<file path="src/rtl/pong_match_ctrl.sv">
// rtl/pong_match_ctrl.sv - Pong match sequencer: menu, serve countdown, play, pause, scoring and game over
//
// Ports:
//   clk_0, rst          sole clock, synchronous active-high reset
//   start_trigger       start from MENU / return to MENU from OVER
//   pause_trigger       pause toggle (SERVE/PLAY <-> PAUSE)
//   mode_choice         menu selection, latched into active_mode at start
//   point_valid,
//   point_player        point scored by the indexed player (PLAY only)
//   scores              packed per-player scores, player i at [i*SCORE_W +: SCORE_W]
//   state               MENU=0 SERVE=1 PLAY=2 PAUSE=3 OVER=4
//   game_startup, ball_enable, paused, game_over, winner, serve_player, active_mode
//                       registered status outputs
module pong_match_ctrl #(
    parameter int N_PLAYERS       = 2,
    parameter int SCORE_W         = 4,
    parameter int WIN_SCORE       = 11,
    parameter int WIN_BY          = 2,
    parameter int SERVE_DELAY_CYC = 25175000
) (
    input  logic                          clk_0,
    input  logic                          rst,
    input  logic                          start_trigger,
    input  logic                          pause_trigger,
    input  logic [1:0]                    mode_choice,
    input  logic                          point_valid,
    input  logic [1:0]                    point_player,
    output logic [N_PLAYERS*SCORE_W-1:0]  scores,
    output logic [2:0]                    state,
    output logic                          game_startup,
    output logic                          ball_enable,
    output logic                          paused,
    output logic                          game_over,
    output logic [1:0]                    winner,
    output logic [1:0]                    serve_player,
    output logic [1:0]                    active_mode
);

    localparam int CNT_W = (SERVE_DELAY_CYC > 1) ? $clog2(SERVE_DELAY_CYC) : 1;
    localparam logic [CNT_W-1:0]   CNT_LOAD  = CNT_W'(SERVE_DELAY_CYC - 1);
    localparam logic [SCORE_W-1:0] SCORE_MAX = '1;

    typedef enum logic [2:0] {
        ST_MENU  = 3'd0,
        ST_SERVE = 3'd1,
        ST_PLAY  = 3'd2,
        ST_PAUSE = 3'd3,
        ST_OVER  = 3'd4
    } state_t;

    state_t                              state_q, state_d;
    state_t                              ret_q, ret_d;
    logic [CNT_W-1:0]                    cnt_q, cnt_d;
    logic [N_PLAYERS-1:0][SCORE_W-1:0]   score_q, score_d;
    logic [1:0]                          winner_d, serve_d, mode_d;

    logic                                point_ok;
    logic [SCORE_W-1:0]                  cur_score, new_score, best_other;
    logic                                scorer_wins;

    assign state  = state_q;
    assign scores = score_q;

    // Scorer's post-increment score versus the strongest opponent.
    always_comb begin
        cur_score  = '0;
        best_other = '0;
        for (int i = 0; i < N_PLAYERS; i++) begin
            if (i == int'(point_player)) begin
                cur_score = score_q[i];
            end else if (score_q[i] > best_other) begin
                best_other = score_q[i];
            end
        end
        new_score   = (cur_score == SCORE_MAX) ? SCORE_MAX : cur_score + 1'b1;
        point_ok    = point_valid && (int'(point_player) < N_PLAYERS);
        // A saturated score cannot grow any further, so it ends the match outright.
        scorer_wins = (new_score == SCORE_MAX) ||
                      ((int'(new_score) >= WIN_SCORE) &&
                       (int'(new_score) - int'(best_other) >= WIN_BY));
    end

    always_comb begin
        state_d  = state_q;
        ret_d    = ret_q;
        cnt_d    = cnt_q;
        score_d  = score_q;
        winner_d = winner;
        serve_d  = serve_player;
        mode_d   = active_mode;
        case (state_q)
            ST_MENU: begin
                if (start_trigger) begin
                    mode_d  = mode_choice;
                    score_d = '0;
                    serve_d = '0;
                    cnt_d   = CNT_LOAD;
                    state_d = ST_SERVE;
                end
            end
            ST_SERVE: begin
                // Pause wins over countdown expiry so the count stays frozen.
                if (pause_trigger) begin
                    ret_d   = ST_SERVE;
                    state_d = ST_PAUSE;
                end else if (cnt_q == '0) begin
                    state_d = ST_PLAY;
                end else begin
                    cnt_d = cnt_q - 1'b1;
                end
            end
            ST_PLAY: begin
                // A point in the same cycle as a pause takes precedence.
                if (point_ok) begin
                    for (int i = 0; i < N_PLAYERS; i++) begin
                        if (i == int'(point_player)) begin
                            score_d[i] = new_score;
                        end
                    end
                    serve_d = point_player;
                    if (scorer_wins) begin
                        winner_d = point_player;
                        state_d  = ST_OVER;
                    end else begin
                        cnt_d   = CNT_LOAD;
                        state_d = ST_SERVE;
                    end
                end else if (pause_trigger) begin
                    ret_d   = ST_PLAY;
                    state_d = ST_PAUSE;
                end
            end
            ST_PAUSE: begin
                if (pause_trigger) begin
                    state_d = ret_q;
                end
            end
            ST_OVER: begin
                if (start_trigger) begin
                    state_d = ST_MENU;
                end
            end
            default: state_d = ST_MENU;
        endcase
    end

    always_ff @(posedge clk_0) begin
        if (rst) begin
            state_q      <= ST_MENU;
            ret_q        <= ST_MENU;
            cnt_q        <= '0;
            score_q      <= '0;
            winner       <= '0;
            serve_player <= '0;
            active_mode  <= '0;
            game_startup <= 1'b1;
            ball_enable  <= 1'b0;
            paused       <= 1'b0;
            game_over    <= 1'b0;
        end else begin
            state_q      <= state_d;
            ret_q        <= ret_d;
            cnt_q        <= cnt_d;
            score_q      <= score_d;
            winner       <= winner_d;
            serve_player <= serve_d;
            active_mode  <= mode_d;
            game_startup <= (state_d == ST_MENU);
            ball_enable  <= (state_d == ST_PLAY);
            paused       <= (state_d == ST_PAUSE);
            game_over    <= (state_d == ST_OVER);
        end
    end

endmodule

</file>
<file path="config.mk">
export PLATFORM = ihp-sg13g2
export DESIGN_NAME = pong_match_ctrl
export DESIGN_NICKNAME = d
export VERILOG_FILES = /design/src/rtl/pong_match_ctrl.sv
export SDC_FILE = /design/constraint.sdc
export NUM_CORES = 1
export LEC_CHECK = 0
export BUFFER_PORTS_ARGS = -buffer_cell sg13g2_buf_2
export CORE_MARGIN = 18
export CORE_UTILIZATION = 63
export CTS_BUF_LIST = sg13g2_buf_4
export DETAILED_ROUTE_END_ITERATION = 6
export GPL_TIMING_DRIVEN = 0
export HOLD_SLACK_MARGIN = 0.03
export PLACE_DENSITY = 0.86
export SETUP_SLACK_MARGIN = 0.1
export SLEW_MARGIN = 20
export SYNTH_ARGS = -nofsm -noshare
export SYNTH_HDL_FRONTEND = slang
export SYNTH_SLANG_ARGS = --single-unit
export TNS_END_PERCENT = 30
</file>
<file path="constraint.sdc">
create_clock -name clk_0 -period 4.55 [get_ports clk_0]
set_input_delay 0.91 -clock clk_0 [delete_from_list [all_inputs] [get_ports clk_0]]
set_output_delay 0.91 -clock clk_0 [all_outputs]
set_load 0.03 [all_outputs]
</file>
==> results by stage, run 1 <==
Logic synthesis:
- The most used flip-flop cell after synthesis is dfrbpq_1.
- The netlist uses 33 different library cells.
- The proportion of netlist area held by the largest area contributor is 0.4116.
- By count the netlist is led by a21oi_1 (51), dfrbpq_1 (47), nand2_1 (40), o21ai_1 (40), nor2_1 (25).
- The gate count after technology mapping is 400.
- Summing every instance area after synthesis gives 5594 µm².
- For this run, the number of Yosys warnings is 1.
- The share of the Yosys chip area taken by registers is 0.4116.
- Sorting the synthesized cells by area gives the leading types as dfrbpq_1 (41%), a21oi_1 (8.3%), o21ai_1 (6.5%), nand2_1 (5.2%), nand3_1 (3.4%).
- The average instance area after synthesis is 13.98 µm².
- By instance count, the leading cell after synthesis is a21oi_1.
- Synthesis inferred 47 register bits.
- The library cell with the largest summed area after synthesis is dfrbpq_1.

Floorplan:
- The floorplan step defined a die boundary enclosing 16960 µm².
- The number of placement rows is 24.
- After floorplanning, the core was sized to cover 8491 µm².
- The initial utilization of the core area, before any placement, comes to 0.6588.
- From left edge to right edge, the die measures 130.2 µm.
- From bottom edge to top edge, the die measures 130.2 µm.
- The boundary pin count is 30.
- For this floorplan the total number of well-tap instances is 0.

Worst hold path:
- The tightest min-delay check is of the register to register type.

Pwr:
- The post-layout total power is 0.0009998 W.
- The largest vdd supply drop is 0.001674 V.
- For this design the static power due to leakage is 147.4 nW.
- In this run the power density over the cells is 153.5 nW/µm².

Timing:
- The number of max-fanout violations in the final report is 0.
- The worst pin sits at a relative slew slack of 0.8584.
- The setup skew after layout is 0.005535 ns.
- Of the available clock period, the critical path in the final layout requires 0.5934.
- For this run, the top clock speed supported by timing is 370.4 MHz.
- The count of final max-slew check failures is 0.
- For the finished layout, the period the worst path requires is 2.700 ns.
- Setup repair after global routing left no endpoint under its margin.
- For the pin with the worst max-slew slack, the measured transition is 0.3549 ns.
- Setup violations remaining at the end of the flow were counted as 0.
- The setup TNS is 0 ns.
- The final count of hold timing violations is 0.

Clocking:
- The clock passes through at most 2 buffers.
- The post-CTS repair timing setup buffer count is 0.
- After clock tree synthesis, the clock-pin slew on the worst setup and hold paths is 0.04 ns.
- At the later pin of the worst-skew pair, clock insertion delay measures 0.23 ns.
- In this run the clock root is driven by a buf_4.
- CTS built an H-tree with a depth of 3.
- The number of CTS-inserted buffers is 9.
- For this design, the CTS-stage hold fixing added 0 buffers.
- The clock net sink count is 47.
- Once the clock tree was built, the resizer swapped 0 gates to a different size.
- TritonCTS built the clock tree.

Finish:
- The fill cell instance count of the final layout is 419.
- The relative area change from synthesis to final layout is 16.45%.
- The sequential standard cell area is 2302 µm².
- Summing all multi-input logic gate instances after layout gives 2963 µm².
- The ratio of cells with drive above 1 in the final layout is 0.1037.
- Measured on the finished design, the core utilization comes to 0.7671.
- The number of nets at the end of the flow is 521.
- The number of antenna repair diodes is 0.

Critical path:
- The critical path in this run is classified as input port to register.
- The internal reg-to-reg setup slack is 2.22 ns.
- In this run the worst setup path terminates at cnt_q[19].
- The number of cell instances on the worst register-to-register path is 14.
- For the worst setup path, the data required time is 4.63 ns.
- The worst setup path is captured at a register.
- STA puts the critical path data arrival time at 2.78 ns.
- The startpoint type of the worst setup path is an input port.
- The startpoint of the worst-slack reg-to-reg timing path is cnt_q[0].
- The terminus of the critical flop-to-flop path is cnt_q[17].
- Of all nets on the critical path, the largest fanout is 8.
- The critical path starts at point_player[1].

Job:
- Max-cap violations in this run came to 0.

Route:
- The post-detailed-route wirelength per cell is 22.52 µm.
- The number of remaining DRC errors is 0.
- Summing over every cut layer, the via total after detailed routing is 3238.
- The detail route stage leaves a number of antenna-violating nets equal to 0.
- The total length of routed wires is 11.51 mm.
- The pre-antenna-repair detailed-routing pass consisted of 4 iterations.
- The detailed-route vias per instance is 6.337.
- The first-iteration detailed-routing DRC count is 240.

Placement:
- The quantity of I/O buffers inserted on ports is 28.
- Routability-driven placement finished with a final weighted congestion of 0.4596.
- Detailed placement finished with a half-perimeter wire length of 9.125 mm.

GRT:
- The first global-routing pass estimated 19.05 mm of wire.
- Across every metal layer, demand over resource in global routing totals 0.09531.
- The number of global-route vias before repair is 3159.
- The total congestion overflow is 0.
- The number of antenna violations at the first check in global routing came to 0.
- Entering global routing, the biggest net connects 9 pins.

Outcome:
- The flow ran to the end, and the final reports show no timing, DRC or antenna violations.
per-stage QoR:
stage / instances / worst slack, ns / cell area (µm²) / hold slack [ns]
floorplan: 446 / 2.303 / 5928 / 0.2702
global placement: 474 / 1.961 / 6182 / 0.2636
detailed placement: 501 / 1.629 / 6378 / 0.2677
CTS: 511 / 1.869 / 6514 / 0.2830
global route: 511 / 1.632 / 6514 / 0.2936
finish: 511 / 1.850 / 6514 / 0.2771
metal layers:
layer,up-vias,global-route usage,routed length [µm]
Metal1,1629,-,-
Metal2,1451,0.2566,5996
Metal3,156,0.1363,4626
Metal4,2,0.004675,859
Metal5,-,0,26
worst min-delay path by stage:
stage / startpoint / endpoint / slack (ns) / cells past startpoint
after CTS: winner[1] / winner[1] / 0.28 / 2
after floorplan: cnt_q[3] / cnt_q[3] / 0.27 / 2
after detailed placement: winner[1] / winner[1] / 0.27 / 2
final: winner[1] / winner[1] / 0.28 / 2
after global placement: winner[1] / winner[1] / 0.26 / 2
after global routing: serve_player[1] / serve_player[1] / 0.29 / 1
critical path: stages:
cell and delay, ns:
buf_2 0.06, buf_2 0.08, buf_1 0.14, buf_2 0.12, buf_1 0.14, o21ai_1 0.14, nand4_1 0.14, a21o_1 0.13
nand4_1 0.04, a22oi_1 0.11, a21oi_1 0.13, buf_2 0.12, buf_1 0.18, nor2_1 0.16, a221oi_1 0.16
power breakdown:
part / internal [W] / switching [W] / total, W
Sequential: 0.000602 / 0.0000161 / 0.000618
Combinational: 0.0000833 / 0.000137 / 0.000220
Clock: 0.0000734 / 0.0000877 / 0.000161
Total: 0.000759 / 0.000241 / 0.00100
final cells by class:
class                   instances  share of cell area
flip-flops and latches         47              0.3535
inverters                      21             0.01755
tie cells                      47             0.05237
clock buffers                   9             0.02006
plain buffers                  24             0.03175
clock inverters                 1           0.0008357
multi-input cells             307              0.4549
repair buffers                 55             0.06908
sequential cells by signal, indices dropped and copies added (netlist names), 2 cells and up:
name / flops
cnt_q: 25
winner: 2
active_mode: 2
state: 2
serve_player: 2
scores: 8
ret_q: 2
cell usage in the layout (no fill, tap or decap), types with 2 or more instances in the layout:
| master | instances |
|---|---|
| and2_1 | 13 |
| nand4_1 | 7 |
| dfrbpq_1 | 47 |
| a21oi_1 | 51 |
| a21o_1 | 7 |
| or2_1 | 9 |
| inv_1 | 22 |
| and3_1 | 2 |
| buf_1 | 42 |
| nand3b_1 | 7 |
| nor4_1 | 6 |
| nor2_1 | 25 |
| nor3_1 | 17 |
| nand2b_1 | 18 |
| nand2_1 | 40 |
| buf_4 | 12 |
| nor4_2 | 2 |
| or2_2 | 2 |
| a221oi_1 | 9 |
| mux2_1 | 7 |
| a22oi_1 | 7 |
| nor2b_1 | 5 |
| nand3_1 | 21 |
| buf_2 | 34 |
| or4_1 | 6 |
| tiehi | 47 |
| o21ai_1 | 40 |
cells by family after synthesis:
logic type	Yosys count	share of synthesized area
buffers and inverters	45	0.05741
flip-flops	47	0.4116
AND/OR/NAND/NOR	185	0.3039
multiplexers	7	0.02271
AO/OA/AOI/OAI	114	0.2004
XOR/XNOR	1	0.002595
other	1	0.001297
Note: power is estimated with default switching activity, not from simulation.
==> run 2, diff against run 1 <==
Settings changed: ABC_AREA from default to 1, CORE_UTILIZATION 63 to 61, PLACE_DENSITY 0.86 to 0.83.
Clock period 4.55 ns to 2.6 ns, I/O delays scaled along.
==> run 2 against run 1 <==
Net effect: non-clock buffer count fell by 16; clock skew rose by 0.00074 ns; first-iteration DRC count fell by 56%; combinational power rose to 2.6 times the previous value; critical path type unchanged; die area barely moved; highest routed layer is now Metal4.
==> results by stage, run 2 <==
Route:
- The post-detailed-route count of antenna-violating nets came to 0 (unchanged).
- The first-iteration detailed-routing DRC count is 106 (-56%).
- The count of TritonRoute iterations in the first routing pass was 4 (unchanged).
- The post-detailed-route wirelength per cell is 18.35 µm (-19%).
- The total number of vias is 2672 (-17%).
- The detailed-route vias per instance was 5.250 (-17%).
- The number of remaining DRC errors is 0 (unchanged).
- The total length of routed wires is 9.338 mm (-19%).

Timing:
- The slew at the pin with the worst max-slew slack is 0.3454 ns (-0.009506 ns).
- Timing would allow up to 429.1 MHz.
- In the finished design, the share of the clock period the worst path needs comes to 0.8964.
- The count of final setup violators is 0 (unchanged).
- The count of final max-slew check failures is 0 (unchanged).
- The number of max-fanout violations in the final report was 0 (unchanged).
- The normalized max-slew margin was 0.8622 (+0.003792).
- For the finished layout, the period the worst path requires is 2.331 ns.
- The setup TNS is 0 ns (unchanged).
- Setup repair after global routing left no endpoint under its margin.
- The worst hold slack is 0.2853 ns (+0.008164 ns).
- The setup skew after layout is 0.006274 ns (+0.0007389 ns).
- The final worst-path setup slack came to 0.2693 ns (-1.581 ns).
- The final count of hold timing violations is 0 (unchanged).

Finish:
- The fill cell instance count of the final layout came to 402 (-4.1%).
- The commonest non-fill, non-tap cell in the layout is nand2_1.
- From synthesis to final layout, the design area changed by 17.59%.
- The flip-flop count of the largest register after layout came to 25 (unchanged).
- The ratio of cells with drive above 1 in the final layout is 0.1945 (+0.09078).
- The top cell types in the final layout, fill and taps aside, are nand2_1 (94), dfrbpq_1 (47), tiehi (47).
- The number of antenna repair diodes came to 0 (unchanged).
- The number of nets at the end of the flow is 519 (-0.38%).
- The sequential standard cell area came to 2302 µm² (unchanged).
- The register with the highest flop count is cnt_q.
- The area of the multi-input gates is 2776 µm² (-6.3%).
- The number of standard cells in the final layout excluding fillers is 509 (-0.39%).

Pwr:
- The sequential group share of total power is 0.573 (-0.046).
- The switching share of total power was 0.2779 (+0.03723).
- The net switching power is 0.0005597 W (+130%).
- The largest vdd supply drop came to 0.003025 V (+81%).
- The clock power share came to 0.138 (-0.023).
- The part of the total power dissipated in combinational logic is 0.289 (+0.069).
- The cell-internal power was 0.001454 W (+92%).
- The power density over the cells is 316.4 nW/µm² (+110%).
- The total leakage power came to 162.2 nW (+10%).

Logic synthesis:
- The post-synthesis compound-gate area fraction was 0.1441 (-0.05633).
- Among all flip-flop cells after synthesis, the most frequent one is dfrbpq_1.
- By area, the combinational part of the netlist is dominated by simple AND/OR/NAND/NOR gates.
- The number of register bits inferred by synthesis was 47 (unchanged).
- The combined area of all synthesized cells is 5414 µm² (-3.2%).
- The area share of xor/xnor cells in the synthesized design is 0.03485 (+0.03226).
- The share of synthesized area occupied by flip-flops and latches came to 0.4253 (+0.01365).
- The average instance area after synthesis is 13.57 µm² (-3.0%).
- Sorting the synthesized cells by area gives the leading types as dfrbpq_1 (43%), nand2_1 (13%), a21oi_2 (5.4%), nor2_1 (4.8%), nand2_2 (4.4%).
- The commonest cells after synthesis are nand2_1 (94), dfrbpq_1 (47), inv_1 (43).
- The warning count from the yosys run was 1 (unchanged).
- The most common cell in the synthesized netlist is nand2_1.
- The gate count after technology mapping was 399 (-0.25%).
- The proportion of netlist area held by the largest area contributor is 0.4253 (+0.01365).
- The library cell with the largest summed area after synthesis is dfrbpq_1.
- The simple-gate area share of the yosys netlist is 0.3318 (+0.02784).
- The count of distinct cell types in the synthesized netlist is 27 (-18%).
- The share of synthesized area spent on multiplexers came to 0 (-0.02271).

Placement:
- The estimated wirelength of the detail-placed design is 7.294 mm (-20%).
- The quantity of I/O buffers inserted on ports is 28 (unchanged).
- The number of placed instances with taps included came to 482 (-3.8%).
- The post-placement worst setup slack is -0.2225 ns (-1.851 ns).
- The global placer's final weighted congestion is 0.4967 (+8.1%).

Floorplan:
- The placeable core area is 8491 µm² (unchanged).
- The die footprint is 16950 µm² (about the same).
- The x dimension of the die is 130.2 µm (about the same).
- The die height is 130.2 µm (about the same).
- The number of placement rows is 24 (unchanged).
- The tap cell instance count is 0 (unchanged).
- The initial core utilization is 0.6376 (-0.02115).
- The boundary pin count is 30 (unchanged).

Clocking:
- The clock net sink count is 47 (unchanged).
- CTS placed an instance of buf_4 at the clock tree root.
- The H-tree depth is 3 (unchanged).
- TritonCTS built the clock tree.
- The later-pin clock latency in the skew report came to 0.23 ns (about the same).
- The clock transition at the register clock pins on the worst setup and hold paths after CTS is 0.04 ns (about the same).
- The buffer depth of the longest clock path is 2 (unchanged).
- The number of CTS-inserted buffers is 9 (unchanged).

GRT:
- The largest net degree at the start of global routing is 9 (unchanged).
- The wire length of the first global-routing pass came to 15.16 mm (-20%).
- The number of global-route vias before repair came to 2601 (-18%).
- The total congestion overflow is 0 (unchanged).
- The overall routing resource usage is 0.07712 (-0.01819).
- The number of antenna violations at the first check in global routing is 0 (unchanged).

Critical path:
- The data required time of the critical path is 2.70 ns (-1.93 ns).
- The number of cell instances on the worst register-to-register path is 18 (+4).
- The startpoint type of the worst setup path is an input port.
- The worst setup path is captured at a register.
- The maximum net fanout on the critical path is 8 (unchanged).
- The setup path with the least slack is of type input port to register.
- The endpoint arrival time on the critical path is 2.43 ns (-0.35 ns).

Job:
- The max-capacitance violation count is 0 (unchanged).

Worst hold path:
- The hold-critical path depth is 1 (-1).
- The class of the most critical hold timing path is register to register.

Outcome:
- The run finished with clean final reports.
==> run 2: cell families (layout without fill, tap and decap cells) <==
family	after synthesis	count (layout)
XOR/XNOR	13	13
AO/OA/AOI/OAI	72	72
other	1	47
AND/OR/NAND/NOR	214	214
flip-flops	47	47
buffers and inverters	52	116
==> run 2: worst paths after layout <==
path,startpoint,end,slack (ns)
worst max-delay path,point_player[0],cnt_q[14],0.27
worst min-delay path,winner[1],winner[1],0.29
worst min register to register,winner[1],winner[1],0.29
worst max register to register,cnt_q[0],cnt_q[14],0.30
==> run 2: layer usage <==
layer / global-route usage / routed length [µm] / vias to the layer above
Metal1: - / - / 1491
Metal2: 0.2068 / 5148 / 1144
Metal3: 0.1137 / 3924 / 37
Metal4: 0 / 265 / 0
Metal5: 0 / 0 / -
==> run 2: worst max-delay path, stage by stage <==
cell and delay, ns:
buf_2 0.09, nor2_2 0.08, buf_2 0.10, buf_2 0.12, nand2_1 0.06, nand2_1 0.07
nand2_1 0.09, nor2_1 0.09, nand2b_1 0.09, nand2_1 0.09, nand2_1 0.06, nand3_1 0.04
nand2_1 0.06, nand2_1 0.06, nand2_1 0.09, nor2_1 0.12, nor2b_2 0.09, nand2_2 0.06
buf_4 0.12, buf_8 0.08, buf_4 0.13, nand2_2 0.06, a21oi_2 0.07
==> run 2: through the flow <==
stage          area [µm²]  utilization  total power, W
2_1_floorplan        5748            -        0.001563
3_3_place_gp         6002       0.7068        0.001678
3_5_place_dp         6067       0.7145        0.001703
4_1_cts              6216       0.7321        0.001987
5_1_grt              6367       0.7498        0.002119
6_report             6367       0.7498        0.002014
==> run 2: final cells by class <==
| class | instances | area share |
|---|---|---|
| flip-flops and latches | 47 | 0.3616 |
| clock buffers | 9 | 0.02052 |
| inverters | 43 | 0.03676 |
| clock inverters | 1 | 0.0008549 |
| tie cells | 47 | 0.05358 |
| repair buffers | 54 | 0.07381 |
| multi-input cells | 299 | 0.4360 |
| plain buffers | 9 | 0.01681 |
==> run 2: timing repair <==
action / 4_1_cts / 5_1_grt
endpoints found under the hold margin: 0 / 0
resized for setup: 2 / 6
setup buffers: 1 / 16
pin swaps: 1 / 7
endpoints found under the setup margin: 18 / 26
hold buffers: 0 / 0
==> run 2: power by group through the flow <==
stage	Sequential (W)	Combinational (W)	Clock (W)
2_1_floorplan	0.00119	0.000375	0
3_3_place_gp	0.00116	0.000515	0
3_5_place_dp	0.00117	0.000538	0
4_1_cts	0.00115	0.000544	0.000290
5_1_grt	0.00116	0.000645	0.000313
6_report	0.00115	0.000581	0.000279
==> run 3, diff against run 2 <==
Settings changed: CORE_UTILIZATION 61 to 38, PLACE_DENSITY 0.83 to default.
Clock period 2.6 ns to 2.7 ns, I/O delays scaled along.
==> run 3 against run 2 <==
Net effect: largest power group unchanged; clock skew is 0.0021 ns higher; total power is 3.2% lower; combinational power down 4.6%.
==> results by stage, run 3 (synthesized netlist as in run 2, its figures left out) <==
Critical path:
- STA classifies the critical path startpoint as a register.
- STA classifies the critical path endpoint as a register.
- The worst setup path is of the register to register kind.
- The maximum net fanout on the critical path is 8 (unchanged).
- The data required time of the critical path is 2.80 ns (+0.10 ns).
- The endpoint arrival time on the critical path is 2.57 ns (+0.14 ns).

Finish:
- The register with the highest flop count is cnt_q.
- The flip-flop count of the largest register after layout came to 25 (unchanged).
- The number of nets at the end of the flow is 517 (-0.39%).
- The relative area change from synthesis to final layout is 17.02%.
- The sequential standard cell area is 2302 µm² (unchanged).
- The number of standard cells in the final layout excluding fillers came to 507 (-0.39%).
- The post-layout instance area is 6336 µm² (-0.48%).
- The ratio of cells with drive above 1 in the final layout is 0.1874 (-0.007122).
- The number of antenna repair diodes is 0 (unchanged).
- The fill cell instance count of the final layout is 878 (+120%).
- The commonest non-fill, non-tap cell in the layout is nand2_1.
- Leaving out fill and tap cells, the most frequent cells in the layout are nand2_1 (94), dfrbpq_1 (47), tiehi (47).
- The area of the multi-input gates was 2769 µm² (-0.26%).

Clocking:
- The clock transition at the register clock pins on the worst setup and hold paths after CTS is 0.05 ns (about the same).
- The buffer depth of the longest clock path is 2 (unchanged).
- The root cell of the clock tree is buf_4.
- The number of CTS-inserted buffers is 9 (unchanged).
- The later-pin clock latency in the skew report is 0.24 ns (about the same).
- The clock net sink count is 47 (unchanged).
- The H-tree depth is 3 (unchanged).
- TritonCTS built the clock tree.

GRT:
- The number of antenna violations at the first check in global routing is 0 (unchanged).
- The overall routing resource usage is 0.05873 (-0.01839).
- The largest net degree at the start of global routing is 9 (unchanged).
- The wire length of the first global-routing pass is 16.26 mm (+7.3%).
- The number of global-route vias before repair is 2658 (+2.2%).
- The total congestion overflow is 0 (unchanged).

Placement:
- The global placer's final weighted congestion was 0.4380 (-12%).
- The quantity of I/O buffers inserted on ports was 28 (unchanged).
- The estimated wirelength of the detail-placed design is 7.822 mm (+7.2%).
- The number of placed instances with taps included is 482 (unchanged).
- The cell area reported after detailed placement was 6067 µm² (unchanged).

Job:
- The max-capacitance violation count is 0 (unchanged).

Floorplan:
- The tap cell instance count is 0 (unchanged).
- The die height is 155.4 µm (+19%).
- The die footprint is 24140 µm² (+42%).
- The initial core utilization is 0.3881 (-0.2495).
- The placeable core area was 13950 µm² (+64%).
- The boundary pin count came to 30 (unchanged).
- The x dimension of the die came to 155.4 µm (+19%).
- The number of placement rows came to 31 (+29%).

Timing:
- Setup repair after global routing left no endpoint under its margin.
- The normalized max-slew margin is 0.8615 (about the same).
- The slew at the pin with the worst max-slew slack is 0.3473 ns (+0.001881 ns).
- The setup skew after layout was 0.008325 ns (+0.002051 ns).
- For this run, the top clock speed supported by timing is 405.9 MHz.
- The final count of hold timing violations is 0 (unchanged).
- The number of max-fanout violations in the final report is 0 (unchanged).
- The count of final max-slew check failures is 0 (unchanged).
- The count of final setup violators is 0 (unchanged).
- The post-route fraction of the period consumed by the critical path is 0.9125.
- The minimum clock period after layout is 2.464 ns.

Route:
- The count of TritonRoute iterations in the first routing pass came to 4 (unchanged).
- The first-iteration detailed-routing DRC count is 166 (+57%).
- The post-detailed-route wirelength per cell is 20.09 µm (+9.5%).
- The total number of vias is 2740 (+2.5%).
- The number of remaining DRC errors is 0 (unchanged).
- The detailed-route vias per instance is 5.404 (+2.9%).
- The post-detailed-route count of antenna-violating nets is 0 (unchanged).
- The total length of routed wires was 10.19 mm (+9.1%).

Outcome:
- The flow ran to the end, and the final reports show no timing, DRC or antenna violations.

Pwr:
- The largest vdd supply drop is 0.006025 V (+99%).
- The power density over the cells came to 307.8 nW/µm² (-2.7%).
- The total leakage power was 495.8 nW (+210%).

Worst hold path:
- In this run the worst hold path is classified as register to register.
==> run 3: worst paths after layout <==
path,startpoint,endpoint,slack [ns],depth (start not counted)
setup / recovery,cnt_q[0],cnt_q[3],0.24,18
hold / removal,winner[1],winner[1],0.29,1
setup reg to reg,cnt_q[0],cnt_q[3],0.24,18
hold reg to reg,winner[1],winner[1],0.29,1
==> run 3: stage by stage <==
| step | setup TNS, ns | total power, W | hold WS (ns) | setup WS, ns | utilization |
|---|---|---|---|---|---|
| 6_report | 0 | 0.001950 | 0.2863 | 0.2364 | 0.4542 |
| 5_1_grt | 0 | 0.002059 | 0.3055 | 0.04085 | 0.4542 |
| 4_1_cts | 0 | 0.001929 | 0.2936 | 0.02597 | 0.4458 |
| 3_5_place_dp | -2.476 | 0.001645 | 0.2803 | -0.2178 | 0.4350 |
| 2_1_floorplan | 0 | 0.001505 | 0.2856 | 0.6824 | - |
| 3_3_place_gp | 0 | 0.001626 | 0.2766 | 0.06479 | 0.4303 |
==> run 3: final cells by class <==
cell class | instances | area share
timing repair buffer | 52 | 0.07073
buffer | 9 | 0.01661
inverter | 43 | 0.03694
clock inverter | 1 | 0.0008591
clock buffer | 9 | 0.02062
tie | 47 | 0.05384
multi-input combinational | 299 | 0.4370
sequential | 47 | 0.3634
==> run 3: where the power goes <==
part	total (W)	switching, W	internal [W]
logic	0.000554	0.000336	0.000218
clock network	0.000284	0.000160	0.000124
registers	0.00111	0.0000601	0.00105
==> run 3: per-layer routing <==
layer	GRT usage	wire, µm	up-vias	share of wire
Metal3	0.08694	4038	55	0.40
Metal1	-	-	1491	-
Metal4	0.0009518	452	2	0.044
Metal2	0.1551	5685	1192	0.56
Metal5	0	12	-	0.0012
==> run 3: repair_timing <==
action / CTS / global route
cloned: 0 / 0
resized for setup: 0 / 4
hold buffers: 0 / 0
setup buffers: 2 / 13
pin swaps: 1 / 7
endpoints found under the setup margin: 18 / 20
==> run 3: critical path: stages (launching register included) <==
cell,delay (ns)
dfrbpq_1,0.24
nor2_2,0.09
nand3_1,0.20
nor3_2,0.17
nand3_1,0.12
buf_4,0.11
nor3_2,0.15
nand3_1,0.12
buf_1,0.11
nor3_2,0.14
nand3_1,0.19
nor2_2,0.10
nand2_2,0.07
nand2_2,0.05
buf_4,0.11
buf_8,0.08
buf_2,0.15
nand2_2,0.07
a21oi_2,0.07
